==> src/rtl/prog_loader.sv <==
// prog_loader: boot-stage program loader.
// Receives a program over a UART line (8N1, LSB first) and writes it word by
// word into instruction memory. The core is held (cpu_run=0) until the whole
// program has been written.
//
// Byte stream: len[7:0], len[15:8], then len little-endian 32-bit words.
// len==0 releases the core at once; len > 2^ADDR_W is rejected.
//
// Optional feature (macro PROG_LOADER_CHECKSUM_EN): after the last word, one
// extra byte equal to the XOR of all payload bytes is expected (WAIT_CSUM).
//
// Ports:
//   clk       system clock, all state on posedge
//   rst_n     asynchronous active-low reset
//   rx        UART line, idle high, asynchronous to clk
//   im_we     one-cycle write strobe per assembled word
//   im_addr   byte address of the word being written (word_index*4)
//   im_wdata  assembled instruction word (first byte = bits [7:0])
//   cpu_run   high once the load has completed
//   busy      high while a header was accepted and words remain
//   err       sticky error flag (framing error, bad length, bad checksum)
//   state_dbg current loader FSM state encoding
module prog_loader #(
  parameter int CLK_HZ = 50000000,
  parameter int BAUD   = 115200,
  parameter int ADDR_W = 10
) (
  input  logic        clk,
  input  logic        rst_n,
  input  logic        rx,
  output logic        im_we,
  output logic [31:0] im_addr,
  output logic [31:0] im_wdata,
  output logic        cpu_run,
  output logic        busy,
  output logic        err,
  output logic [2:0]  state_dbg
);

  localparam int CLKS_PER_BIT = CLK_HZ / BAUD;
  localparam int HALF_BIT     = CLKS_PER_BIT / 2;
  localparam int CNT_W        = $clog2(CLKS_PER_BIT + 1);
  localparam logic [CNT_W-1:0] BIT_LAST  = CNT_W'(CLKS_PER_BIT - 1);
  localparam logic [CNT_W-1:0] HALF_LAST = CNT_W'(HALF_BIT - 1);

  // ---------------- UART receiver ----------------
  typedef enum logic [2:0] {
    RX_IDLE, RX_START, RX_DATA, RX_STOP, RX_WAIT_HIGH
  } rx_state_t;

  rx_state_t        rx_state;
  logic             rx_meta, rx_s, rx_prev;
  logic [CNT_W-1:0] rx_cnt;
  logic [2:0]       bit_idx;
  logic [7:0]       rx_shift;
  logic             byte_valid, frame_err;

  // Stop-bit sample decides the frame outcome in the same cycle, so the
  // loader FSM reacts at the very edge that samples the stop bit.
  assign byte_valid = (rx_state == RX_STOP) && (rx_cnt == BIT_LAST) && rx_s;
  assign frame_err  = (rx_state == RX_STOP) && (rx_cnt == BIT_LAST) && !rx_s;

  always_ff @(posedge clk or negedge rst_n) begin
    if (!rst_n) begin
      rx_meta  <= 1'b1;
      rx_s     <= 1'b1;
      rx_prev  <= 1'b1;
      rx_state <= RX_IDLE;
      rx_cnt   <= '0;
      bit_idx  <= '0;
      rx_shift <= '0;
    end else begin
      rx_meta <= rx;
      rx_s    <= rx_meta;
      rx_prev <= rx_s;
      case (rx_state)
        RX_IDLE: begin
          if (rx_prev && !rx_s) begin
            rx_state <= RX_START;
            rx_cnt   <= '0;
          end
        end
        RX_START: begin
          if (rx_cnt == HALF_LAST) begin
            rx_cnt  <= '0;
            bit_idx <= '0;
            // Line back high at mid start bit: treat as a glitch.
            rx_state <= rx_s ? RX_IDLE : RX_DATA;
          end else begin
            rx_cnt <= rx_cnt + 1'b1;
          end
        end
        RX_DATA: begin
          if (rx_cnt == BIT_LAST) begin
            rx_cnt   <= '0;
            rx_shift <= {rx_s, rx_shift[7:1]};
            if (bit_idx == 3'd7) rx_state <= RX_STOP;
            bit_idx <= bit_idx + 1'b1;
          end else begin
            rx_cnt <= rx_cnt + 1'b1;
          end
        end
        RX_STOP: begin
          if (rx_cnt == BIT_LAST) rx_state <= RX_WAIT_HIGH;
          else                    rx_cnt   <= rx_cnt + 1'b1;
        end
        RX_WAIT_HIGH: begin
          if (rx_s) rx_state <= RX_IDLE;
        end
        default: rx_state <= RX_IDLE;
      endcase
    end
  end

  // ---------------- loader FSM ----------------
  typedef enum logic [2:0] {
    WAIT_LEN0 = 3'd0,
    WAIT_LEN1 = 3'd1,
    WAIT_WORD = 3'd2,
    DONE      = 3'd3,
`ifdef PROG_LOADER_CHECKSUM_EN
    WAIT_CSUM = 3'd5,
`endif
    ERROR     = 3'd4
  } ld_state_t;

  ld_state_t     state;
  logic [15:0]   len;
  logic [23:0]   word_buf;   // lanes 0..2; im_wdata only updates with im_we
  logic [1:0]    byte_cnt;
  logic [ADDR_W:0] word_index;
  logic [15:0]   hdr_len;
  logic          last_word;
`ifdef PROG_LOADER_CHECKSUM_EN
  logic [7:0]    csum;
`endif

  assign state_dbg = state;
  assign hdr_len   = {rx_shift, len[7:0]};
  assign last_word = (32'(word_index) + 32'd1) == 32'(len);

  always_ff @(posedge clk or negedge rst_n) begin
    if (!rst_n) begin
      state      <= WAIT_LEN0;
      len        <= '0;
      word_buf   <= '0;
      byte_cnt   <= '0;
      word_index <= '0;
      im_we      <= 1'b0;
      im_addr    <= '0;
      im_wdata   <= '0;
      cpu_run    <= 1'b0;
      busy       <= 1'b0;
      err        <= 1'b0;
`ifdef PROG_LOADER_CHECKSUM_EN
      csum       <= '0;
`endif
    end else begin
      im_we <= 1'b0;
      if (frame_err && state != DONE && state != ERROR) begin
        err   <= 1'b1;
        busy  <= 1'b0;
        state <= ERROR;
      end else begin
        case (state)
          WAIT_LEN0: begin
            if (byte_valid) begin
              len[7:0] <= rx_shift;
              state    <= WAIT_LEN1;
            end
          end
          WAIT_LEN1: begin
            if (byte_valid) begin
              len[15:8] <= rx_shift;
              if (hdr_len == 16'd0) begin
`ifdef PROG_LOADER_CHECKSUM_EN
                state <= WAIT_CSUM;
`else
                state <= DONE;
`endif
              end else if (32'(hdr_len) > (32'd1 << ADDR_W)) begin
                err   <= 1'b1;
                state <= ERROR;
              end else begin
                busy  <= 1'b1;
                state <= WAIT_WORD;
              end
            end
          end
          WAIT_WORD: begin
            if (byte_valid) begin
              byte_cnt <= byte_cnt + 1'b1;
`ifdef PROG_LOADER_CHECKSUM_EN
              csum <= csum ^ rx_shift;
`endif
              case (byte_cnt)
                2'd0: word_buf[7:0]   <= rx_shift;
                2'd1: word_buf[15:8]  <= rx_shift;
                2'd2: word_buf[23:16] <= rx_shift;
                default: begin
                  im_we      <= 1'b1;
                  im_wdata   <= {rx_shift, word_buf};
                  im_addr    <= 32'({word_index, 2'b00});
                  word_index <= word_index + 1'b1;
                  if (last_word) begin
`ifdef PROG_LOADER_CHECKSUM_EN
                    state <= WAIT_CSUM;
`else
                    busy  <= 1'b0;
                    state <= DONE;
`endif
                  end
                end
              endcase
            end
          end
`ifdef PROG_LOADER_CHECKSUM_EN
          WAIT_CSUM: begin
            if (byte_valid) begin
              busy <= 1'b0;
              if (rx_shift == csum) begin
                state <= DONE;
              end else begin
                err   <= 1'b1;
                state <= ERROR;
              end
            end
          end
`endif
          DONE: cpu_run <= 1'b1;
          ERROR: begin
            cpu_run <= 1'b0;
            busy    <= 1'b0;
            err     <= 1'b1;
          end
          default: state <= ERROR;
        endcase
      end
    end
  end

endmodule

==> config.mk <==
export PLATFORM = asap7
export DESIGN_NAME = prog_loader
export DESIGN_NICKNAME = d
export VERILOG_FILES = /design/src/rtl/prog_loader.sv
export SDC_FILE = /design/constraint.sdc
export NUM_CORES = 1
export LEC_CHECK = 0
export ABC_AREA = 1
export ABC_CLOCK_PERIOD_IN_PS = 276
export BUFFER_PORTS_ARGS = -buffer_cell BUFx2_ASAP7_75t_R
export CAP_MARGIN = 0
export CORE_UTILIZATION = 55
export CORNER = BC
export DETAILED_ROUTE_END_ITERATION = 8
export GPL_TIMING_DRIVEN = 0
export MAX_ROUTING_LAYER = M5
export PLACE_DENSITY = 0.76
export RECOVER_POWER = 25
export SETUP_SLACK_MARGIN = 2.0
export SYNTH_ARGS = -nofsm -noshare
export SYNTH_HDL_FRONTEND = slang
export SYNTH_SLANG_ARGS = --single-unit
==> constraint.sdc <==
# times in ps, capacitances in fF
create_clock -name clk -period 276 [get_ports clk]
set_clock_uncertainty 5 [all_clocks]
set_input_delay 27.6 -clock clk [delete_from_list [all_inputs] [get_ports clk]]
set_output_delay 27.6 -clock clk [all_outputs]
set_load 0.5 [all_outputs]
==> results of run 1 <==
-- registers in the layout (all words and copies together) (netlist names), 2 cells and up --
| signal | cells |
|---|---|
| im_addr | 11 |
| state_dbg | 3 |
| rx_cnt | 9 |
| bit_idx | 3 |
| len | 16 |
| byte_cnt | 2 |
| im_wdata | 32 |
| rx_state | 3 |
| rx_shift | 8 |
| word_buf | 24 |
| word_index | 11 |
-- routing by layer --
layer | wire (um) | share of wire
M2 | 700 | 0.39
M7 | 0 | 0
M3 | 885 | 0.49
M6 | 0 | 0
M4 | 153 | 0.085
M5 | 51 | 0.028
-- worst reg2reg max path, delay by kind of cell, from the launching register on --
family | cells | stage delay (ps)
buf+inv | 1 | 11
simple gates | 10 | 156
flops | 1 | 57
compound gates | 1 | 22
-- synthesized netlist by cell type, types with 3 or more instances --
library cell  number
AND2x2            17
AND3x1            51
AND4x1             4
AO21x1           101
AO21x2             6
AOI21x1           13
BUFx12f            3
BUFx2             34
BUFx3              7
BUFx6f             4
DFFASRHQNx1      129
INVx1            117
NAND2x1           38
NAND2x2            5
NAND3x1           10
NOR2x1            69
NOR2x2             7
NOR3x1             4
OA211x2            4
OA21x2            18
OAI21x1           45
XOR2x2            15
-- worst paths after layout --
path	end	slack [ps]	cells past startpoint	from
max	state_dbg[0]	11	12	word_index[0]
min	rx_meta	7	5	rx
max reg2reg	state_dbg[0]	11	12	word_index[0]
min reg2reg	rx_s	27	1	rx_meta
max in group asynchronous	im_wdata[24]	137	6	rst_n
min in group asynchronous	rx_meta	9	5	rst_n
-- metrics by stage --
stage | total power [uW] | instances | setup slack, ps | hold WS [ps]
after floorplan | 737 | 871 | 33.2 | -3.19
after global placement | 773 | 1023 | 9.23 | 23.6
after detailed placement | 778 | 1025 | 9.51 | 23.7
after CTS | 1540 | 1066 | 3.18 | 4.11
after global routing | 1580 | 1072 | 1.35 | 4.00
final | 1530 | 1072 | 10.9 | 6.75
-- kinds of logic (layout without fill, tap and decap cells) --
group,count (synthesis),in the layout
AO/OA/AOI/OAI,191,191
other,2,150
buffers and inverters,171,272
XOR/XNOR,16,16
flip-flops,129,129
AND/OR/NAND/NOR,214,214
-- timing repair --
item / in CTS / in global routing
setup buffers: 0 / 6
hold buffers: 9 / 0
setup endpoints to repair: 0 / 4
hold endpoints to repair: 41 / 0
-- cell type report --
cell class / instances / share of cell area
clock buffers: 22 / 0.0352
well taps: 100 / 0.0239
repair buffers: 69 / 0.0440
inverters: 122 / 0.0450
multi-input cells: 421 / 0.353
clock inverters: 10 / 0.00729
plain buffers: 49 / 0.0375
tie cells: 150 / 0.0538
flip-flops and latches: 129 / 0.401
-- power by group through the flow --
stage                     clock, uW  sequential [uW]  combinational (uW)
after global placement            0              463                 310
after floorplan                   0              461                 277
after global routing            788              455                 335
final                           758              454                 317
after CTS                       766              454                 319
after detailed placement          0              463                 315
==> results.py, run 1 <==
metrics = {
    "critical_path": {
        "crit_arrival_ps": 306,
        "cp_num_buf_inv": 1,
        "required_ps": 317,
        "path_cells": "NOR2x2 -> NAND2x2 -> NOR2x2 -> NAND2x2 -> NAND3x1 -> NAND2x1 -> INVx1 -> NOR2x1 -> NAND2x1 -> OAI21x1 -> NAND3x1 -> NAND2x1",
        "cp-start-kind": "flip-flop",
        "crit_path_frequent_cell": "NAND2x1",
        "endpoint_kind": "flip-flop",
        "max_stage_delay_ps": 57,
        "critPathTopFamily": "simple AND/OR/NAND/NOR gates",
        "worstPathMaxFanout": 6,
        "cp_slowest_cell": "DFFASRHQNx1",
        "path_class": "reg2reg",
    },
    "grt": {
        "grt_pass1_vias": 6308,
        "grtUsagem4": 0.0242,
        "grt_use_m2": 0.223,
        "grt-busiest-layer": "M2",
        "grt_max_degree": 48,
        "grt_overflow": 0,
        "m3_usage": 0.185,
        "grt.total_usage": 0.122,
        "grt_pass1_wl_um": 2980,
    },
    "logic_synthesis": {
        "yosysSeqAreaShare": 0.479,
        "synthesis.area_sq_um": 102,
        "async_flop_share": 1.00,
        "synth_top_flop_cell": "DFFASRHQNx1",
        "yosysTopAreaCell": "DFFASRHQNx1",
        "synthSimpleGateAreaFrac": 0.209,
        "synth_compound_area_frac": 0.188,
        "synthAdderAreaFrac": 0,
        "synth_comb_area_leader": "simple AND/OR/NAND/NOR gates",
        "synth_cell_types": 37,
        "avgSynthCellArea_sq_um": 0.141,
        "synth_top_area_frac": 0.479,
        "synth-xor-area-share": 0.0251,
        "synth_area_leaders": "DFFASRHQNx1 (48%), AO21x1 (8.7%), NOR2x1 (5.9%)",
        "ys_ff_latch": 129,
        "synthCells": 723,
        "ys_warn_count": 1,
    },
    "floorplan": {
        "ioPinCount": 74,
        "core_area_sq_um": 183,
        "die-area_sq_um": 244,
        "fp.dieW_um": 15.6,
        "start_util": 0.558,
        "row_count": 50,
        "dieHeight_um": 15.6,
    },
    "route": {
        "drt-total-wl_um": 1790,
        "dr.pass1.iters": 4,
        "drc": 0,
        "vias": 6796,
        "first_iter_violations": 192,
        "ant_nets": 0,
        "wl_per_cell_um": 1.67,
        "routed_via_density": 6.34,
    },
    "pwr": {
        "pwr-share-clk": 0.496,
        "switching_share": 0.346,
        "p_int_uw": 1000,
        "p_seq_frac": 0.297,
        "combPwrFrac": 0.208,
        "ir_drop_v": 0.00601,
        "p_leak_uw": 0.0644,
        "p_sw_uw": 530,
        "p_per_area_mw_per_mm2": 12500,
    },
    "layout": {
        "areaGrowthSynthToFinish_pct": 19.5,
        "finalNetCount": 962,
        "final_cell_area_sq_um": 122,
        "multi_input_area_sq_um": 43.0,
        "regArea_sq_um": 48.9,
        "layout-drive-gt1-share": 0.241,
        "final_cell_mix": "DFFASRHQNx1 (129), TIEHIx1 (129), INVx1 (117)",
        "post-route-util": 0.667,
        "diodes": 0,
        "n_fill_cell": 1023,
    },
    "timing": {
        "tns_ps": 0,
        "rsz0062_at_grt": "no",
        "period_share": 0.960,
        "drv_slew": 0,
        "fmax_mhz": 3770,
        "hold_viol_final": 0,
        "period_needed_ps": 265,
        "setup_viol": 0,
        "worst_slew_pin_slew_ps": 164,
        "slew_headroom": 0.488,
    },
    "cts": {
        "clk_latency_ps": 62,
        "cts-root-buf": "BUFx4",
        "cts.clk_slew.worst_paths_ps": 12,
        "clkSinkCount": 129,
        "cts_buffers": 17,
        "cts.repair.resized": 0,
        "cts_tree": "built",
        "clock_path_buffers": 2,
        "h-tree-depth": 4,
    },
    "placement": {
        "placed_area_sq_um": 116,
        "dp_hpwl_um": 1310,
        "finalWeightedCongestion": 0.613,
        "numPortBuffers": 52,
    },
    "job": {
        "drv_cap": 0,
    },
    "worst_hold_path": {
        "hold_class": "in2reg",
    },
    "status": {
        "status": "complete, no violations",
    },
}
Power figures use the tool's default switching activity.
==> inputs of run 2 (changes only) <==
CELL_PAD_IN_SITES_DETAIL_PLACEMENT = 1   (was unset)
CELL_PAD_IN_SITES_GLOBAL_PLACEMENT = 1   (was unset)
CORE_ASPECT_RATIO = 0.7   (was unset)
CORE_UTILIZATION = 49   (was 55)
PLACE_DENSITY = unset   (was 0.76)
PLACE_DENSITY_LB_ADDON = 0.1   (was unset)
TNS_END_PERCENT = 10   (was unset)
==> results.py, run 2 (same netlist as run 1, synthesis figures left out) <==
metrics = {
    "layout": {
        "instances_no_fill": 1055,
        "n_fill_cell": 1506,
        "top_regs": "im_wdata (32), word_buf (24), len (16)",
        "diodes": 0,
        "final_cell_mix": "DFFASRHQNx1 (129), TIEHIx1 (129), INVx1 (117)",
        "largest_register_ffs": 32,
        "post-route-util": 0.590,
        "areaGrowthSynthToFinish_pct": 18.3,
        "top_register": "im_wdata",
        "finalNetCount": 957,
        "layout-drive-gt1-share": 0.237,
    },
    "pwr": {
        "pwr-share-clk": 0.489,
        "p_seq_frac": 0.300,
        "p_sw_uw": 545,
        "p_leak_uw": 0.0634,
        "p_per_area_mw_per_mm2": 12600,
        "switching_share": 0.359,
        "ir_drop_v": 0.00607,
        "finalPower_uw": 1520,
        "p_int_uw": 972,
        "combPwrFrac": 0.212,
    },
    "route": {
        "dr.pass1.iters": 3,
        "ant_nets": 0,
        "routed_via_density": 6.62,
        "vias": 6986,
        "drt-total-wl_um": 2160,
        "first_iter_violations": 173,
        "drc": 0,
        "wl_per_cell_um": 2.04,
    },
    "floorplan": {
        "core_area_sq_um": 205,
        "row_count": 44,
        "dieHeight_um": 14.1,
        "fp.dieW_um": 19.3,
        "die-area_sq_um": 271,
        "start_util": 0.499,
        "ioPinCount": 74,
    },
    "timing": {
        "drv_slew": 0,
        "slew_headroom": 0.495,
        "period_share": 0.969,
        "setup_viol": 0,
        "fmax_mhz": 3740,
        "worst_slack_ps": 8.62,
        "hold_viol_final": 0,
        "rsz0062_at_grt": "yes",
        "tns_ps": 0,
        "period_needed_ps": 267,
        "worst_slew_pin_slew_ps": 162,
    },
    "cts": {
        "cts-root-buf": "BUFx4",
        "cts_tree": "built",
        "clk_latency_ps": 64,
        "cts_buffers": 17,
        "clkSinkCount": 129,
        "h-tree-depth": 4,
        "cts.repair.resized": 0,
        "cts.clk_slew.worst_paths_ps": 12,
        "clock_path_buffers": 2,
    },
    "status": {
        "status": "complete, no violations",
    },
    "grt": {
        "grt_pass1_vias": 6724,
        "grt_pass1_wl_um": 3460,
        "grt_max_degree": 47,
        "grt_overflow": 0,
        "grt.total_usage": 0.131,
    },
    "critical_path": {
        "r2r-end": "word_index[8]",
        "crit_arrival_ps": 308,
        "rrSetupSlack_ps": 9,
        "endpoint_kind": "flip-flop",
        "timing.rr.start": "rx_state[2]",
        "worstPathMaxFanout": 10,
        "required_ps": 317,
        "cp-start-kind": "flip-flop",
        "r2r_cells": 10,
        "path_class": "reg2reg",
    },
    "placement": {
        "post-place-ws_ps": 13.4,
        "place_inst": 1013,
        "finalWeightedCongestion": 0.603,
        "numPortBuffers": 52,
        "dp_hpwl_um": 1590,
    },
    "job": {
        "drv_cap": 0,
    },
    "worst_hold_path": {
        "hold_class": "in2async",
    },
}
run 2: changes by cell type in the layout (fill, tap and decap cells not counted):
cell     before  now
BUFx8         4    2
INVx3         5    6
BUFx3        13    8
BUFx16f       1    0
BUFx2        96   98
run 2: how the worst max path moves through the flow:
| stage | startpoint | to | slack, ps | cells past startpoint |
|---|---|---|---|---|
| 2_1_floorplan | word_index[0] | state_dbg[2] | 33 | 11 |
| 3_3_place_gp | rx_state[2] | im_addr[2] | 18 | 10 |
| 3_5_place_dp | word_index[0] | state_dbg[2] | 13 | 11 |
| 4_1_cts | rx_state[2] | im_addr[2] | 10 | 10 |
| 5_1_grt | rx_state[2] | im_addr[2] | 0.6 | 10 |
| 6_report | rx_state[2] | word_index[8] | 9 | 10 |
run 2: power groups by stage:
stage	Combinational, uW	Clock [uW]	Sequential (uW)
after floorplan	277	0	461
after global placement	309	0	463
after detailed placement	318	0	464
after CTS	324	749	455
after global routing	338	774	456
final	322	741	454
run 2: final cells by class:
| cell class | instances | area (sq um) | share of cell area |
|---|---|---|---|
| Sequential cell | 129 | 48.9 | 0.405 |
| Multi-Input combinational cell | 421 | 43.0 | 0.356 |
| Tie cell | 150 | 6.56 | 0.0543 |
| Inverter | 122 | 5.50 | 0.0455 |
| Timing Repair Buffer | 64 | 4.68 | 0.0387 |
| Buffer | 49 | 4.58 | 0.0379 |
| Clock buffer | 21 | 4.02 | 0.0333 |
| Tap cell | 88 | 2.57 | 0.0212 |
| Clock inverter | 11 | 0.962 | 0.00797 |
run 2: what timing repair did:
action	in CTS	in global routing
endpoints found under the setup margin	0	7
setup buffers	0	1
endpoints found under the hold margin	45	0
hold buffers	9	0
run 2: metrics by stage:
step                hold slack (ps)  cell area [sq um]
floorplan                     -3.19                109
global placement               23.8                115
detailed placement             23.9                116
CTS                            4.71                121
global route                   4.26                121
finish                         7.20                121
run 2: worst max-delay path: stages, from the launching register on:
cell	delay (ps)
DFFASRHQNx1	58
INVx3	15
NOR2x2	13
NAND2x2	17
NOR3x2	24
AND3x1	18
BUFx6f	16
AND2x4	22
INVx3	14
BUFx3	26
AO21x1	18
run 2: metal layers:
metal	wire [um]	track usage	up-vias
M2	914	0.250	3976
M6	0	-	0
M1	-	-	2599
M3	1040	0.197	369
M5	34	0.0226	0
M7	0	-	-
M4	166	0.0234	42
==> inputs of run 3 (changes only) <==
BUFFER_PORTS_ARGS = -buffer_cell BUFx3_ASAP7_75t_R   (was -buffer_cell BUFx2_ASAP7_75t_R)
==> results.py, run 3 (same netlist as run 1, synthesis figures left out) <==
metrics = {
    "critical_path": {
        "cp-start-kind": "flip-flop",
        "critPathTopFamily": "simple AND/OR/NAND/NOR gates",
        "cp_num_buf_inv": 4,
        "r2r-end": "im_addr[2]",
        "path_cells": "INVx3 -> NOR2x2 -> NAND2x2 -> NOR3x2 -> AND3x1 -> BUFx6f -> AND2x4 -> INVx3 -> BUFx3 -> OA21x2",
        "required_ps": 317,
        "rrSetupSlack_ps": 9,
        "worstPathMaxFanout": 10,
        "r2r_cells": 10,
        "crit_arrival_ps": 308,
        "crit_path_frequent_cell": "INVx3",
        "path_class": "reg2reg",
        "timing.rr.start": "rx_state[2]",
        "endpoint_kind": "flip-flop",
        "max_stage_delay_ps": 57,
        "cp_slowest_cell": "DFFASRHQNx1",
    },
    "cts": {
        "cts-root-buf": "BUFx4",
        "cts.repair.resized": 0,
        "cts_buffers": 17,
        "clk_latency_ps": 62,
        "clock_path_buffers": 2,
        "cts_tree": "built",
        "clkSinkCount": 129,
        "cts.clk_slew.worst_paths_ps": 12,
        "h-tree-depth": 4,
    },
    "timing": {
        "fmax_mhz": 3750,
        "hold_viol_final": 0,
        "drv_slew": 0,
        "period_needed_ps": 267,
        "slew_headroom": 0.360,
        "tns_ps": 0,
        "setup_viol": 0,
        "period_share": 0.966,
        "rsz0062_at_grt": "no",
        "worst_slew_pin_slew_ps": 205,
    },
    "placement": {
        "numPortBuffers": 52,
        "placed_area_sq_um": 116,
        "dp_hpwl_um": 1570,
        "finalWeightedCongestion": 0.614,
        "place_inst": 1013,
    },
    "route": {
        "dr.pass1.iters": 4,
        "vias": 6962,
        "drt-total-wl_um": 2130,
        "ant_nets": 0,
        "drc": 0,
        "routed_via_density": 6.61,
        "first_iter_violations": 136,
        "wl_per_cell_um": 2.02,
    },
    "layout": {
        "finalNetCount": 956,
        "post-route-util": 0.594,
        "largest_register_ffs": 32,
        "final_cell_area_sq_um": 121,
        "instances_no_fill": 1054,
        "areaGrowthSynthToFinish_pct": 19.0,
        "layout-drive-gt1-share": 0.236,
        "regArea_sq_um": 48.9,
        "final_cell_mix": "DFFASRHQNx1 (129), TIEHIx1 (129), INVx1 (117)",
        "diodes": 0,
        "multi_input_area_sq_um": 43.0,
        "top_register": "im_wdata",
        "top_regs": "im_wdata (32), word_buf (24), len (16)",
        "n_fill_cell": 1497,
    },
    "floorplan": {
        "core_area_sq_um": 205,
        "dieHeight_um": 14.1,
        "row_count": 44,
        "start_util": 0.499,
        "die-area_sq_um": 271,
        "ioPinCount": 74,
        "fp.dieW_um": 19.3,
    },
    "job": {
        "drv_cap": 0,
    },
    "pwr": {
        "p_per_area_mw_per_mm2": 12200,
        "p_leak_uw": 0.0651,
        "ir_drop_v": 0.00522,
    },
    "grt": {
        "grt_max_degree": 58,
        "grt_pass1_wl_um": 3420,
        "grt_pass1_vias": 6713,
        "grt.total_usage": 0.129,
        "grt_overflow": 0,
    },
    "worst_hold_path": {
        "hold_class": "in2reg",
        "hp-start": "rx",
        "hold_depth": 5,
        "whs_endpoint": "rx_meta",
    },
    "status": {
        "status": "complete, no violations",
    },
}
-- run 3: changes by cell type in the layout (fill, tap and decap cells not counted), sizes merged --
cell  previous run  this run
BUF            134       132
INV            133       134
-- run 3: through the flow --
stage	hold slack (ps)	setup WS (ps)	power (uW)
finish	7.04	9.35	1490
global route	5.02	2.06	1540
CTS	4.43	11.0	1500
detailed placement	22.9	14.4	783
global placement	22.9	17.9	772
floorplan	-3.19	33.2	737
-- run 3: power breakdown --
| part | switching (uW) | total (uW) | internal, uW |
|---|---|---|---|
| combinational | 204 | 320 | 116 |
| clock | 313 | 713 | 400 |
| sequential | 23.5 | 454 | 431 |
-- run 3: worst max-delay path by stage --
stage	from	to	slack, ps	cells past startpoint
after floorplan	word_index[0]	state_dbg[2]	33	11
after global placement	word_index[0]	state_dbg[2]	18	11
after detailed placement	rx_state[2]	im_addr[2]	14	10
after CTS	rx_state[2]	im_addr[2]	11	10
after global routing	rx_state[2]	im_addr[2]	2	10
final	rx_state[2]	im_addr[2]	9	10
-- run 3: timing repair --
item,CTS,global route
setup buffers,0,1
hold endpoints to repair,29,0
hold buffers,8,0
endpoints found under the setup margin,0,3
-- run 3: worst register-to-register path, delay by kind of cell, from the launching register on --
kind	cells	stage delay, ps
AND/OR/NAND/NOR	5	96
buffers and inverters	4	73
flip-flops	1	57
AO/OA/AOI/OAI	1	21
-- run 3: layout make-up --
| type | instances | share of cell area |
|---|---|---|
| tie | 150 | 0.0540 |
| timing repair buffer | 63 | 0.0460 |
| sequential | 129 | 0.403 |
| tap | 88 | 0.0211 |
| clock buffer | 20 | 0.0308 |
| clock inverter | 12 | 0.00840 |
| buffer | 49 | 0.0377 |
| inverter | 122 | 0.0452 |
| multi-input combinational | 421 | 0.354 |
-- run 3: per-layer routing --
metal / global-route usage / vias up / wire length [um]
M7: - / - / 0
M6: - / 0 / 0
M5: 0.0202 / 0 / 31
M4: 0.0271 / 36 / 182
M3: 0.191 / 388 / 1020
M2: 0.248 / 3940 / 893
M1: - / 2598 / -
